File: config.mk
export PLATFORM = asap7
export DESIGN_NAME = matrix_scan_ctrl
export DESIGN_NICKNAME = d
export VERILOG_FILES = /design/src/rtl/matrix_pkg.sv /design/src/rtl/scan_dwell_timer.sv /design/src/rtl/matrix_scan_ctrl.sv
export SDC_FILE = /design/constraint.sdc
export NUM_CORES = 1
export LEC_CHECK = 0
export BUFFER_PORTS_ARGS = -buffer_cell BUFx3_ASAP7_75t_R
export CORE_MARGIN = 1.5
export CORE_UTILIZATION = 61
export CORNER = BC
export DETAILED_ROUTE_END_ITERATION = 12
export PLACE_DENSITY = 0.82
export SYNTH_ARGS = -nofsm -noshare
export SYNTH_HDL_FRONTEND = slang
export SYNTH_SLANG_ARGS = --single-unit
File: constraint.sdc
# times in ps, capacitances in fF
create_clock -name clk -period 550 [get_ports clk]
set_input_delay 110 -clock clk [delete_from_list [all_inputs] [get_ports clk]]
set_output_delay 110 -clock clk [all_outputs]
set_load 5 [all_outputs]
File: src/rtl/matrix_pkg.sv
// Shared defaults and scan FSM state encoding for the LED matrix scan controller.
package matrix_pkg;

   localparam int unsigned COLS_DEF  = 64;
   localparam int unsigned ROWS_DEF  = 16;
   localparam int unsigned DWELL_DEF = 128;

   typedef enum logic [2:0] {
      S_IDLE,
      S_SHIFT,
      S_BLANK,
      S_LATCH,
      S_DISPLAY
   } scanState_t;

endpackage

File: src/rtl/scan_dwell_timer.sv
// Counts DISPLAY cycles of one row and provides the look-ahead flags the
// scan FSM needs to register OE and frame_done on the right cycle.
module scan_dwell_timer
   import matrix_pkg::*;
#(
   parameter int unsigned DWELL = DWELL_DEF
) (
   input  logic       clk,
   input  logic       rst,
   input  logic       load,
   input  logic       run,
   input  logic [2:0] bright,
   output logic       winNext,
   output logic       lastNext,
   output logic       last
);

   localparam int unsigned CW = $clog2(DWELL + 1);

   logic [CW-1:0] cnt;
   logic [CW-1:0] window;

   // Window length is captured once per row so a brightness change never tears a row.
   always_ff @(posedge clk) begin
      if (rst) begin
         cnt    <= '0;
         window <= '0;
      end else if (load) begin
         cnt    <= '0;
         window <= CW'((32'(bright) + 32'd1) * (DWELL / 32'd8));
      end else if (run) begin
         cnt <= cnt + CW'(1);
      end
   end

   assign winNext  = (cnt + CW'(1)) < window;
   assign lastNext = (cnt == CW'(DWELL - 2));
   assign last     = (cnt == CW'(DWELL - 1));

endmodule

File: src/rtl/matrix_scan_ctrl.sv
// HUB75-style row scan controller: shift, blank, latch, display per row pair.
// Define SCAN_DIM_EN to add the bright port and the dimmed OE window.
module matrix_scan_ctrl
   import matrix_pkg::*;
#(
   parameter int unsigned COLS  = COLS_DEF,
   parameter int unsigned ROWS  = ROWS_DEF,
   parameter int unsigned DWELL = DWELL_DEF
) (
   input  logic                    clk,
   input  logic                    rst,
   input  logic                    en,
   input  logic                    swap_req,
`ifdef SCAN_DIM_EN
   input  logic [2:0]              bright,
`endif
   output logic [$clog2(COLS)-1:0] col_idx,
   output logic [$clog2(ROWS)-1:0] row_idx,
   output logic                    shift_en,
   output logic [3:0]              abcd,
   output logic                    OE,
   output logic                    LAT,
   output logic                    frame_start,
   output logic                    frame_done,
   output logic                    swap_ack,
   output logic                    buf_sel
);

   localparam int unsigned CW = $clog2(COLS);
   localparam int unsigned RW = $clog2(ROWS);

   scanState_t state;
   logic       ackDone;
   logic       swapTake;
   logic       winNext;
   logic       lastNext;
   logic       last;
   logic [2:0] dimLevel;

`ifdef SCAN_DIM_EN
   assign dimLevel = bright;
`else
   assign dimLevel = 3'd7;
`endif

   // ackDone stops a request that is still held from being acknowledged twice.
   assign swapTake = swap_req && !ackDone;

   scan_dwell_timer #(.DWELL(DWELL)) u_dwell (
      .clk     (clk),
      .rst     (rst),
      .load    (state == S_LATCH),
      .run     (state == S_DISPLAY),
      .bright  (dimLevel),
      .winNext (winNext),
      .lastNext(lastNext),
      .last    (last)
   );

   always_ff @(posedge clk) begin
      if (rst) begin
         state       <= S_IDLE;
         col_idx     <= '0;
         row_idx     <= '0;
         shift_en    <= 1'b0;
         abcd        <= '0;
         OE          <= 1'b1;
         LAT         <= 1'b0;
         frame_start <= 1'b0;
         frame_done  <= 1'b0;
         swap_ack    <= 1'b0;
         buf_sel     <= 1'b0;
         ackDone     <= 1'b0;
      end else begin
         frame_start <= 1'b0;
         frame_done  <= 1'b0;
         swap_ack    <= 1'b0;
         LAT         <= 1'b0;
         shift_en    <= (state == S_SHIFT);
         if (!swap_req) ackDone <= 1'b0;
         case (state)
            S_IDLE: begin
               OE <= 1'b1;
               if (swapTake) begin
                  swap_ack <= 1'b1;
                  buf_sel  <= !buf_sel;
                  ackDone  <= 1'b1;
               end
               if (en) begin
                  state       <= S_SHIFT;
                  col_idx     <= '0;
                  row_idx     <= '0;
                  frame_start <= 1'b1;
               end
            end
            S_SHIFT: begin
               if (col_idx == CW'(COLS - 1)) begin
                  col_idx <= '0;
                  state   <= S_BLANK;
               end else begin
                  col_idx <= col_idx + CW'(1);
               end
            end
            S_BLANK: begin
               LAT   <= 1'b1;
               abcd  <= 4'(row_idx);
               state <= S_LATCH;
            end
            S_LATCH: begin
               OE    <= 1'b0;
               state <= S_DISPLAY;
            end
            S_DISPLAY: begin
               OE <= !winNext;
               // frame_done is raised one cycle early so it lands on the final DISPLAY cycle.
               if (lastNext && row_idx == RW'(ROWS - 1)) begin
                  frame_done <= 1'b1;
                  if (swapTake) begin
                     swap_ack <= 1'b1;
                     buf_sel  <= !buf_sel;
                     ackDone  <= 1'b1;
                  end
               end
               if (last) begin
                  OE <= 1'b1;
                  if (row_idx == RW'(ROWS - 1) || !en) row_idx <= '0;
                  else row_idx <= row_idx + RW'(1);
                  if (en) begin
                     state       <= S_SHIFT;
                     frame_start <= (row_idx == RW'(ROWS - 1));
                  end else begin
                     state <= S_IDLE;
                  end
               end
            end
            default: state <= S_IDLE;
         endcase
      end
   end

endmodule

Word level (Yosys, flattened, before mapping)
Cells that the tools add are included.
{"block": "word_totals", "input_bits": 4, "wordCells": 78, "register_bits": 34, "output_inout_bits": 21}
{"block": "classes", "n_reduce_logical": 17, "bitwise": 1, "n_mux": 30, "n_lt_le_gt_ge": 1, "addsub": 3, "n_eq_ne": 12}
{"cell": "8-bit by 7-bit == test with 1-bit output, second input constant", "count": 2}
{"cell": "3-bit case mux with 5 select lines", "count": 1}
{"cell": "1-bit 2-to-1 mux", "count": 14}
{"cell": "4-bit 2-to-1 mux", "count": 3}
{"cell": "6-bit 2-to-1 mux", "count": 2}
{"cell": "6-bit case mux with 2 select lines", "count": 1}
{"cell": "3-bit 2-to-1 mux", "count": 3}
{"cell": "8-bit by 1-bit adder with 8-bit output, second input constant", "count": 1}
{"cell": "8-bit < comparator", "count": 1}
{"cell": "1-bit case mux with 2 select lines", "count": 4}
{"cell": "4-bit case mux with 2 select lines", "count": 1}
{"cell": "6-bit by 1-bit adder with 6-bit output, second input constant", "count": 1}
{"cell": "3-bit by 2-bit == test with 1-bit output, second input constant", "count": 2}
{"cell": "6-bit == test, second input constant", "count": 1}
{"cell": "2-bit != test, second input constant", "count": 3}
{"cell": "3-bit AND reduction", "count": 2}
{"cell": "4-bit by 1-bit adder with 4-bit output, second input constant", "count": 1}
{"cell": "4-bit == test, second input constant", "count": 1}
{"cell": "1-bit zero test", "count": 4}
{"cell": "2-bit AND reduction", "count": 2}
{"cell": "2-bit nonzero test", "count": 2}
{"cell": "2-bit OR reduction", "count": 2}
{"cell": "3-bit by 1-bit == test with 1-bit output, second input constant", "count": 1}
{"cell": "3-bit == test, second input constant", "count": 1}
{"cell": "7 further kinds", "count": 8}

Depth between registers and ports, before layout
Gate-level depths: netlist (run 1).
{"block": "depth", "word_depth": 5, "depth_mapped": 6, "ltp_nobuf": 5}

By module
A second synthesis (run 1) with hierarchy kept.
{"block": "unflattened", "hier_cells": 244, "area_unflattened_um2": 29.233}
{"mod": "matrix_scan_ctrl", "seq_area_each_um2": 7.290, "area_each_um2": 18.808, "instances": 1, "cells_each": 159}
{"mod": "scan_dwell_timer", "seq_area_each_um2": 3.499, "area_each_um2": 10.425, "instances": 1, "cells_each": 85}

Worst setup path after synthesis (run 1)
OpenSTA, ideal clock, no wires.
{"block": "synth_path", "path_type": "in2reg", "from": "input rst", "to": "register row_idx[2]", "stages": 4, "slack_ps": 344.3, "t_required_ps": 534.8, "setup_ps": 15.2, "t_arrival_ps": 190.5, "cell_sequence": "INVx1 > AND5x1 > AND4x1 > AO211x2"}
{"item": "start, declared", "line_no": "matrix_scan_ctrl.sv:11", "source": "input logic rst,"}
{"item": "end signal, assigned", "line_no": "matrix_scan_ctrl.sv:127", "source": "else row_idx <= row_idx + RW'(1);"}
{"item": "end, declared", "line_no": "matrix_scan_ctrl.sv:18", "source": "output logic [$clog2(ROWS)-1:0] row_idx,"}

Final worst setup path (run 1)
{"block": "layout_path", "from": "register row_idx[0]", "to": "output row_idx[0]"}
No word-level cell between the ends.

==> results of run 1 <==
where the power goes:
group,total [W],switching (W),internal [W]
Combinational,0.0000195,0.0000105,0.00000903
Clock,0.0000456,0.0000287,0.0000169
Sequential,0.0000992,0.00000319,0.0000960
final timing paths:
| kind | start | end | slack (ps) |
|---|---|---|---|
| min reg2reg | u_dwell.window[7]$_SDFFE_PP0P_ | u_dwell.window[7]$_SDFFE_PP0P_ | 36 |
| max reg2reg | state[0]$_SDFFE_PP0P_ | u_dwell.cnt[5]$_SDFFE_PP0P_ | 339 |
| min | u_dwell.window[7]$_SDFFE_PP0P_ | u_dwell.window[7]$_SDFFE_PP0P_ | 36 |
| max | row_idx[0]$_SDFFE_PP0P_ | row_idx[0] | 306 |
placed cells by master (no fill, tap or decap), types with 3 or more instances in the layout:
cell	n
AND3x1	11
BUFx2	7
AO21x1	12
NAND2x1	17
BUFx3	24
OA211x2	7
AND4x1	4
OR5x1	3
OR2x2	5
OA21x2	10
AND2x2	7
AOI21x1	5
INVx1	30
OR4x1	5
NOR2x1	5
OR3x1	12
OAI21x1	3
DFFHQNx1	34
logic make-up after synthesis:
family          after synthesis  share of synthesized area (%)
simple gates                 74                          29.18
compound gates               40                          18.59
buf+inv                      36                          8.055
xor+xnor                      3                          2.045
flops                        34                          42.13
through the flow:
step	worst slack, ps	total power (W)	util [%]
6_report	306.1	0.0001644	73.56
5_1_grt	300.0	0.0001686	73.56
4_1_cts	305.4	0.0001652	73.56
3_5_place_dp	290.2	0.0001226	72.17
3_3_place_gp	293.5	0.0001224	72.17
2_1_floorplan	344.3	0.0001176	-
metal layers:
| metal | track usage, % | up-vias |
|---|---|---|
| M7 | 0 | - |
| M6 | 0 | 0 |
| M5 | 2.056 | 0 |
| M4 | 2.173 | 19 |
| M3 | 11.55 | 85 |
| M2 | 12.92 | 870 |
| M1 | - | 684 |
registers in the layout, summed over array words and instances, names as in the netlist:
register        flops
u_dwell.cnt         8
col_idx             6
abcd                4
row_idx             4
state               3
LAT                 1
OE                  1
ackDone             1
buf_sel             1
frame_done          1
frame_start         1
shift_en            1
swap_ack            1
u_dwell.window      1
cell type report:
| type | count | area share [%] |
|---|---|---|
| Timing Repair Buffer | 24 | 7.805 |
| Tap cell | 44 | 4.770 |
| Sequential cell | 34 | 36.86 |
| Multi-Input combinational cell | 117 | 43.58 |
| Inverter | 31 | 5.095 |
| Clock buffer | 7 | 1.897 |
==> results.sh, run 1 <==
export IMPL_clock_sinks=34
export IMPL_maxCapViolCount=0
export IMPL_synth_largest_area_cell="DFFHQNx1"
export IMPL_grt_pass1_wl_um=672
export IMPL_cts_buffers=5
export IMPL_worstHoldPathType="reg -> reg"
export IMPL_num_antenna_cells=0
export IMPL_synth_cell_types=29
export IMPL_die_h_um=9.211
export IMPL_area_delta_synth_final_pct=14.31
export IMPL_leakagePower_nw=17.40
export IMPL_synth_most_common_cell="DFFHQNx1"
export IMPL_syn_cell_area_um2=23.53
export IMPL_grt_max_degree=13
export IMPL_min_period_over_period_pct=44.35
export IMPL_dieArea_um2=84.84
export IMPL_finalSetupTns_ps=0
export IMPL_fin_cells=257
export IMPL_finalNetCount=217
export IMPL_relSlewSlack_pct=77.10
export IMPL_seq_area_um2=9.914
export IMPL_postCtsSetupRepairBufs=0
export IMPL_clockBufferDepth=2
export IMPL_holdWs_ps=36.29
export IMPL_initial_core_util_pct=64.35
export IMPL_viasPerCell=6.451
export IMPL_rsz0062_at_grt="false"
export IMPL_cts_hold_buffers=0
export IMPL_dpl_cell_area_um2=26.39
export IMPL_status="finished, final reports clean"
export IMPL_crit_required_ps=440
export IMPL_highest_layer="M5"
export IMPL_finalClockSkew_ps=2.944
export IMPL_synthCells=187
export IMPL_setup_viol=0
export IMPL_async_flop_share_pct=0
export IMPL_cp_slowest_stage_delay_ps=55
export IMPL_synth_seq_cells=34
export IMPL_cp_top_family="flip-flops"
export IMPL_synth_area_per_cell_um2=0.1258
export IMPL_core_area_um2=36.57
export IMPL_worst_slew_pin_slew_ps=73.29
export IMPL_clock_fmax_ghz=4.100
export IMPL_reg2reg_depth=5
export IMPL_hold_path_cell_count=1
export IMPL_num_io_pins=25
export IMPL_dp_cells=250
export IMPL_cts_tree="done"
export IMPL_synth_area_leaders="DFFHQNx1, NAND2x1, INVx1"
export IMPL_wl_m4_um=29
export IMPL_arrival_ps=134
export IMPL_gp_congestion=0.4961
export IMPL_drv_slew=0
export IMPL_drive_above_1_share_pct=32.86
export IMPL_place_detailed_hpwl_um=305.9
export IMPL_path_buf_inv=2
export IMPL_die_w_um=9.211
export IMPL_cts_root_buf="BUFx2"
export IMPL_h_tree_depth=2
export IMPL_numPortBuffers=24
export IMPL_track_usage_pct=5.900
export IMPL_wl_m2_um=159
export IMPL_power_density_mw_per_mm2=6110
export IMPL_synth_warnings=1
export IMPL_synthTopCellsByCount="DFFHQNx1, INVx1, NAND2x1"
export IMPL_ys_seq_area_share_pct=42.13
export IMPL_synthFlopType="DFFHQNx1"
export IMPL_gr_total_overflow=0
export IMPL_ant_nets=0
export IMPL_post_cts_resized=0
export IMPL_ir_drop_uv=1886
export IMPL_worstPathMaxFanout=7
export IMPL_rows=22
export IMPL_period_needed_ps=243.9
export IMPL_critical_path_depth=2
export IMPL_multi_input_area_um2=11.72
export IMPL_clk_pin_slew_ps=21
export IMPL_routedWlPerCell_um=1.525
export IMPL_crit_type="reg -> out"
export IMPL_path_cells="INVx1 -> BUFx3"
export IMPL_insertion_delay_ps=37
export IMPL_hold_viol_final=0
export IMPL_grt_pass1_vias=1544
export IMPL_drt_iter0_markers=34
export IMPL_fill_cells=202
export IMPL_worst_setup_path_start_kind="register"
export IMPL_dr_total_vias=1658
export IMPL_first_pass_iters=3
export IMPL_m3WireLength_um=191
export IMPL_final_cell_area_um2=26.90
export IMPL_cp_slowest_cell="DFFHQNx1"
export IMPL_drcViolationCount=0
export IMPL_worstSetupEndpointType="primary output"
export IMPL_wirelength_um=392
export IMPL_yosysTopAreaCellShare_pct=42.13
export IMPL_synth_net_count=191
Note: power is estimated with default switching activity, not from simulation.
==> inputs of run 2 (changes only) <==
--- a/config.mk
+++ b/config.mk
@@ -5,12 +5,13 @@
 export SDC_FILE = /design/constraint.sdc
 export NUM_CORES = 1
 export LEC_CHECK = 0
+export ABC_AREA = 1
 export BUFFER_PORTS_ARGS = -buffer_cell BUFx3_ASAP7_75t_R
 export CORE_MARGIN = 1.5
-export CORE_UTILIZATION = 61
+export CORE_UTILIZATION = 58
 export CORNER = BC
 export DETAILED_ROUTE_END_ITERATION = 12
-export PLACE_DENSITY = 0.82
+export PLACE_DENSITY = 0.78
 export SYNTH_ARGS = -nofsm -noshare
 export SYNTH_HDL_FRONTEND = slang
 export SYNTH_SLANG_ARGS = --single-unit
==> constraint.sdc (replaced) <==
# times in ps, capacitances in fF
create_clock -name clk -period 231 [get_ports clk]
set_input_delay 46.2 -clock clk [delete_from_list [all_inputs] [get_ports clk]]
set_output_delay 46.2 -clock clk [all_outputs]
set_load 5 [all_outputs]
==> results.sh, run 2 <==
export IMPL_status="finished, final reports clean"
export IMPL_synth_largest_area_cell="DFFHQNx1"
export IMPL_post_cts_resized=0
export IMPL_clockBufferDepth=2
export IMPL_num_io_pins=25
export IMPL_finalSetupTns_ps=0
export IMPL_cp_slowest_stage_delay_ps=57
export IMPL_r2r_slack_ps=55
export IMPL_wl_m4_um=29
export IMPL_track_usage_pct=5.831
export IMPL_final_cell_mix="INVx1, DFFHQNx1, BUFx3"
export IMPL_maxCapViolCount=0
export IMPL_synth_net_count=213
export IMPL_drive_above_1_share_pct=33.05
export IMPL_rows=24
export IMPL_period_needed_ps=175.6
export IMPL_dieArea_um2=94.01
export IMPL_whs_endpoint="ackDone$_SDFF_PP0_"
export IMPL_num_antenna_cells=0
export IMPL_worst_setup_path_start_kind="register"
export IMPL_wl_m2_um=176
export IMPL_h_tree_depth=2
export IMPL_arrival_ps=206
export IMPL_p_int_w=0.0003464
export IMPL_first_pass_iters=4
export IMPL_cp_slowest_cell="DFFHQNx1"
export IMPL_synth_area_leaders="DFFHQNx1, INVx1, NAND2x1"
export IMPL_dpl_cell_area_um2=29.35
export IMPL_hold_viol_final=0
export IMPL_dr_total_vias=1689
export IMPL_worstHoldPathType="in -> reg"
export IMPL_synth_area_per_cell_um2=0.1245
export IMPL_leakagePower_nw=19.24
export IMPL_ir_drop_uv=3183
export IMPL_worstPathMaxFanout=7
export IMPL_clk_pin_slew_ps=25
export IMPL_drt_iter0_markers=43
export IMPL_rr_startpoint="state[2]$_SDFFE_PP0P_"
export IMPL_ant_nets=0
export IMPL_die_h_um=9.696
export IMPL_pwr_share_clk_pct=30.8
export IMPL_place_detailed_hpwl_um=353.5
export IMPL_worstSetupEndpointType="register"
export IMPL_highest_layer="M5"
export IMPL_clock_sinks=34
export IMPL_drcViolationCount=0
export IMPL_drv_slew=0
export IMPL_m3WireLength_um=218
export IMPL_switching_share_pct=29.29
export IMPL_synth_cell_types=29
export IMPL_postCtsSetupRepairBufs=0
export IMPL_relSlewSlack_pct=84.37
export IMPL_initial_core_util_pct=60.43
export IMPL_cts_root_buf="BUFx2"
export IMPL_power_frac_comb_pct=19.5
export IMPL_path_cells="INVx4 -> AND3x4 -> AND3x4 -> NAND2x1 -> NAND2x1 -> AND3x2"
export IMPL_largest_register="u_dwell.cnt"
export IMPL_cts_hold_buffers=0
export IMPL_yosysTopAreaCellShare_pct=38.12
export IMPL_synthFlopType="DFFHQNx1"
export IMPL_grt_max_degree=17
export IMPL_synth_warnings=1
export IMPL_final_common_cell="INVx1"
export IMPL_crit_start="state[2]$_SDFFE_PP0P_"
export IMPL_synth_most_common_cell="INVx1"
export IMPL_numPortBuffers=24
export IMPL_ys_seq_area_share_pct=38.12
export IMPL_synth_seq_cells=34
export IMPL_p_sw_w=0.0001435
export IMPL_path_buf_inv=1
export IMPL_holdWs_ps=19.41
export IMPL_r2r_end="u_dwell.cnt[5]$_SDFFE_PP0P_"
export IMPL_gr_total_overflow=0
export IMPL_holdCritStartpoint="swap_req"
export IMPL_routedWlPerCell_um=1.509
export IMPL_reg_top3="u_dwell.cnt x8, col_idx x6"
export IMPL_crit_type="reg -> reg"
export IMPL_sequentialPowerShare_pct=49.7
export IMPL_viasPerCell=5.885
export IMPL_worst_slew_pin_slew_ps=50.00
export IMPL_synthTopCellsByCount="INVx1, DFFHQNx1, NAND2x1"
export IMPL_die_w_um=9.696
export IMPL_largest_register_ffs=8
export IMPL_min_period_over_period_pct=76.04
export IMPL_setup_viol=0
export IMPL_async_flop_share_pct=0
export IMPL_finalNetCount=242
export IMPL_rsz0062_at_grt="false"
export IMPL_area_delta_synth_final_pct=15.86
export IMPL_wirelength_um=433
export IMPL_cts_tree="done"
export IMPL_clock_fmax_ghz=5.693
export IMPL_synthCells=209
export IMPL_finalClockSkew_ps=3.373
export IMPL_cp_top_family="simple AND/OR/NAND/NOR gates"
export IMPL_syn_cell_area_um2=26.01
export IMPL_reg2reg_depth=6
export IMPL_crit_required_ps=262
export IMPL_insertion_delay_ps=39
export IMPL_cts_buffers=5
export IMPL_grt_pass1_vias=1671
export IMPL_gp_congestion=0.4985
export IMPL_core_area_um2=43.04
export IMPL_final_cell_area_um2=30.14
export IMPL_hold_path_cell_count=3
export IMPL_power_density_mw_per_mm2=16260
export IMPL_grt_pass1_wl_um=730
==> run 2: changes by cell type after synthesis, sizes merged, moves of 4 or more <==
cell and delta:
INV +16, NOR2 +16, OR3 -13, AND3 +8
NAND2 +6, OR4 -6, OR2 -5, AOI211 +4
NAND3 +4, OA21 +4, OA211 -4, OAI21 +4
==> run 2: tightest hold or removal path: cells and delay by family <==
family / cells / cell delay (ps)
AOI/OAI and AO/OA: 1 / 6
and+or+nand+nor: 1 / 8
buffers and inverters: 1 / 10
==> run 2: kinds of logic after synthesis <==
family / Yosys count / synth area share [%]
flops: 34 / 38.12
buf+inv: 49 / 9.137
simple gates: 77 / 30.66
xor+xnor: 2 / 1.233
compound gates: 47 / 20.85
==> run 2: metal layers <==
layer	global-route usage [%]	vias to the layer above
M6	0	0
M2	12.37	885
M1	-	725
M3	11.88	61
M4	2.096	18
M7	0	-
M5	1.866	0
==> run 2: worst max-delay path by stage <==
| stage | end | cells past startpoint | slack [ps] |
|---|---|---|---|
| after floorplan | u_dwell.cnt[5]$_SDFFE_PP0P_ | 6 | 63 |
| after global placement | u_dwell.cnt[5]$_SDFFE_PP0P_ | 6 | 59 |
| after detailed placement | u_dwell.cnt[5]$_SDFFE_PP0P_ | 6 | 57 |
| after CTS | u_dwell.cnt[5]$_SDFFE_PP0P_ | 6 | 58 |
| after global routing | u_dwell.cnt[5]$_SDFFE_PP0P_ | 6 | 52 |
| final | u_dwell.cnt[5]$_SDFFE_PP0P_ | 6 | 55 |
==> run 2: power groups by stage <==
stage	registers, W	logic (W)	clock network, W
4_1_cts	0.000244	0.0000962	0.000151
3_5_place_dp	0.000253	0.0000961	0
3_3_place_gp	0.000253	0.0000953	0
2_1_floorplan	0.000252	0.0000781	0
6_report	0.000244	0.0000956	0.000151
5_1_grt	0.000244	0.0000998	0.000158
==> run 2: per-stage QoR <==
stage	utilization, %	total power, W	instances	worst slack (ps)
floorplan	-	0.0003302	209	63.45
global placement	68.19	0.0003480	279	59.13
detailed placement	68.19	0.0003489	279	56.58
CTS	70.02	0.0004912	287	58.25
global route	70.02	0.0005024	287	52.08
finish	70.02	0.0004899	287	55.35
==> run 2: layout make-up <==
cell class                 count  area, µm²
clock buffer                   8     0.7873
fill                         220      12.90
inverter                      47      2.216
multi-input combinational    126      13.72
sequential                    34      9.914
tap                           48      1.400
timing repair buffer          24      2.100
==> inputs of run 3 (changes only) <==
--- a/config.mk
+++ b/config.mk
@@ -5,13 +5,13 @@
 export SDC_FILE = /design/constraint.sdc
 export NUM_CORES = 1
 export LEC_CHECK = 0
-export ABC_AREA = 1
+export ABC_AREA = 0
 export BUFFER_PORTS_ARGS = -buffer_cell BUFx3_ASAP7_75t_R
 export CORE_MARGIN = 1.5
-export CORE_UTILIZATION = 58
+export CORE_UTILIZATION = 57
 export CORNER = BC
 export DETAILED_ROUTE_END_ITERATION = 12
-export PLACE_DENSITY = 0.78
+export PLACE_DENSITY = 0.77
 export SYNTH_ARGS = -nofsm -noshare
 export SYNTH_HDL_FRONTEND = slang
 export SYNTH_SLANG_ARGS = --single-unit
==> constraint.sdc (replaced) <==
# times in ps, capacitances in fF
create_clock -name clk -period 180 [get_ports clk]
set_input_delay 36 -clock clk [delete_from_list [all_inputs] [get_ports clk]]
set_output_delay 36 -clock clk [all_outputs]
set_load 5 [all_outputs]
==> results.sh, run 3 (synthesis gave the netlist of run 1 again) <==
export IMPL_core_area_um2=39.57
export IMPL_cts_buffers=5
export IMPL_dpl_cell_area_um2=28.90
export IMPL_finalClockSkew_ps=3.125
export IMPL_clock_fmax_ghz=5.683
export IMPL_drv_slew=0
export IMPL_wl_m4_um=35
export IMPL_routedWlPerCell_um=1.500
export IMPL_hold_viol_final=0
export IMPL_crit_type="reg -> reg"
export IMPL_reg_top3="u_dwell.cnt x8, col_idx x6"
export IMPL_postCtsSetupRepairBufs=0
export IMPL_final_cell_mix="BUFx3, DFFHQNx1, INVx1"
export IMPL_worstPathMaxFanout=4
export IMPL_setup_viol=0
export IMPL_final_common_cell="BUFx3"
export IMPL_numPortBuffers=24
export IMPL_grt_pass1_wl_um=718
export IMPL_initial_core_util_pct=59.47
export IMPL_status="finished, final reports clean"
export IMPL_drcViolationCount=0
export IMPL_min_period_over_period_pct=97.76
export IMPL_ant_nets=0
export IMPL_rsz0062_at_grt="false"
export IMPL_drt_iter0_markers=32
export IMPL_finalPower_w=0.0005444
export IMPL_crit_start="u_dwell.cnt[6]$_SDFFE_PP0P_"
export IMPL_gp_congestion=0.5030
export IMPL_reg2reg_depth=5
export IMPL_m3WireLength_um=222
export IMPL_relSlewSlack_pct=86.62
export IMPL_dieArea_um2=88.83
export IMPL_drive_above_1_share_pct=40.91
export IMPL_finalSetupTns_ps=0
export IMPL_largest_register_ffs=8
export IMPL_highest_layer="M5"
export IMPL_clk_pin_slew_ps=23
export IMPL_grt_max_degree=11
export IMPL_final_cell_area_um2=29.61
export IMPL_worst_setup_path_start_kind="register"
export IMPL_clock_sinks=34
export IMPL_crit_required_ps=217
export IMPL_worstSetupEndpointType="register"
export IMPL_wirelength_um=432
export IMPL_crit_path_end="row_idx[1]$_SDFFE_PP0P_"
export IMPL_fin_cells=288
export IMPL_viasPerCell=6.135
export IMPL_ir_drop_uv=6333
export IMPL_largest_register="u_dwell.cnt"
export IMPL_gr_total_overflow=0
export IMPL_die_h_um=9.425
export IMPL_r2r_end="row_idx[1]$_SDFFE_PP0P_"
export IMPL_post_cts_resized=0
export IMPL_cts_tree="done"
export IMPL_arrival_ps=213
export IMPL_num_antenna_cells=0
export IMPL_worst_slew_pin_slew_ps=42.81
export IMPL_power_density_mw_per_mm2=18380
export IMPL_finalNetCount=245
export IMPL_worstHoldPathType="in -> reg"
export IMPL_place_detailed_hpwl_um=357.5
export IMPL_r2r_slack_ps=4
export IMPL_track_usage_pct=6.385
export IMPL_leakagePower_nw=21.27
export IMPL_rr_startpoint="u_dwell.cnt[6]$_SDFFE_PP0P_"
export IMPL_cts_root_buf="BUFx2"
export IMPL_insertion_delay_ps=38
export IMPL_rows=23
export IMPL_area_delta_synth_final_pct=25.84
export IMPL_wl_m2_um=163
export IMPL_dr_total_vias=1767
export IMPL_holdWs_ps=4.923
export IMPL_h_tree_depth=2
export IMPL_dp_cells=280
export IMPL_grt_pass1_vias=1697
export IMPL_cts_hold_buffers=0
export IMPL_num_io_pins=25
export IMPL_first_pass_iters=4
export IMPL_period_needed_ps=176.0
export IMPL_clockBufferDepth=2
export IMPL_maxCapViolCount=0
export IMPL_die_w_um=9.425
[run 3: cell types whose count changed in the layout (fill, tap and decap cells not counted), moves of 5 or more]
cell	previous run	this run
BUFx3	24	52
INVx1	40	30
NOR2x1	16	5
NOR2x2	5	0
OR3x1	0	12
OR4x1	0	5
[run 3: routing by layer]
layer	vias to the layer above	track usage (%)
M1	741	-
M2	928	12.32
M3	78	13.51
M4	20	3.099
M5	0	1.966
M6	0	0
M7	-	0
[run 3: layout make-up]
cell class / count / area [µm²]
clock buffer: 8 / 0.7144
timing repair buffer: 52 / 4.549
inverter: 31 / 1.371
tap: 46 / 1.341
sequential: 34 / 9.914
fill: 214 / 9.958
multi-input combinational: 117 / 11.72
[run 3: where the power goes]
| part | switching [W] | leakage (nW) | internal [W] |
|---|---|---|---|
| sequential | 0.00000470 | 5.54 | 0.000293 |
| combinational | 0.0000393 | 15.2 | 0.0000352 |
| clock | 0.0000947 | 0.478 | 0.0000772 |
[run 3: per-stage QoR]
step                util, %  setup slack [ps]
finish                74.83             4.034
global route          74.83            0.6927
CTS                   74.83             5.357
detailed placement    73.03             1.625
global placement      73.03             4.379
floorplan                 -            -6.871
[run 3: worst min path at each step]
stage / startpoint / to / slack (ps) / depth (start not counted)
2_1_floorplan: u_dwell.window[7]$_SDFFE_PP0P_ / u_dwell.window[7]$_SDFFE_PP0P_ / 35 / 1
3_3_place_gp: u_dwell.window[7]$_SDFFE_PP0P_ / u_dwell.window[7]$_SDFFE_PP0P_ / 35 / 1
3_5_place_dp: u_dwell.window[7]$_SDFFE_PP0P_ / u_dwell.window[7]$_SDFFE_PP0P_ / 36 / 1
4_1_cts: swap_req / ackDone$_SDFF_PP0_ / 4 / 2
5_1_grt: swap_req / ackDone$_SDFF_PP0_ / 4 / 2
6_report: swap_req / ackDone$_SDFF_PP0_ / 5 / 2
[run 3: worst max-delay path: stages, from the launching register on]
cell      delay, ps
DFFHQNx1         41
OR4x2            38
OR4x1            30
OA21x2           19
OA21x2           21
AO221x2          26
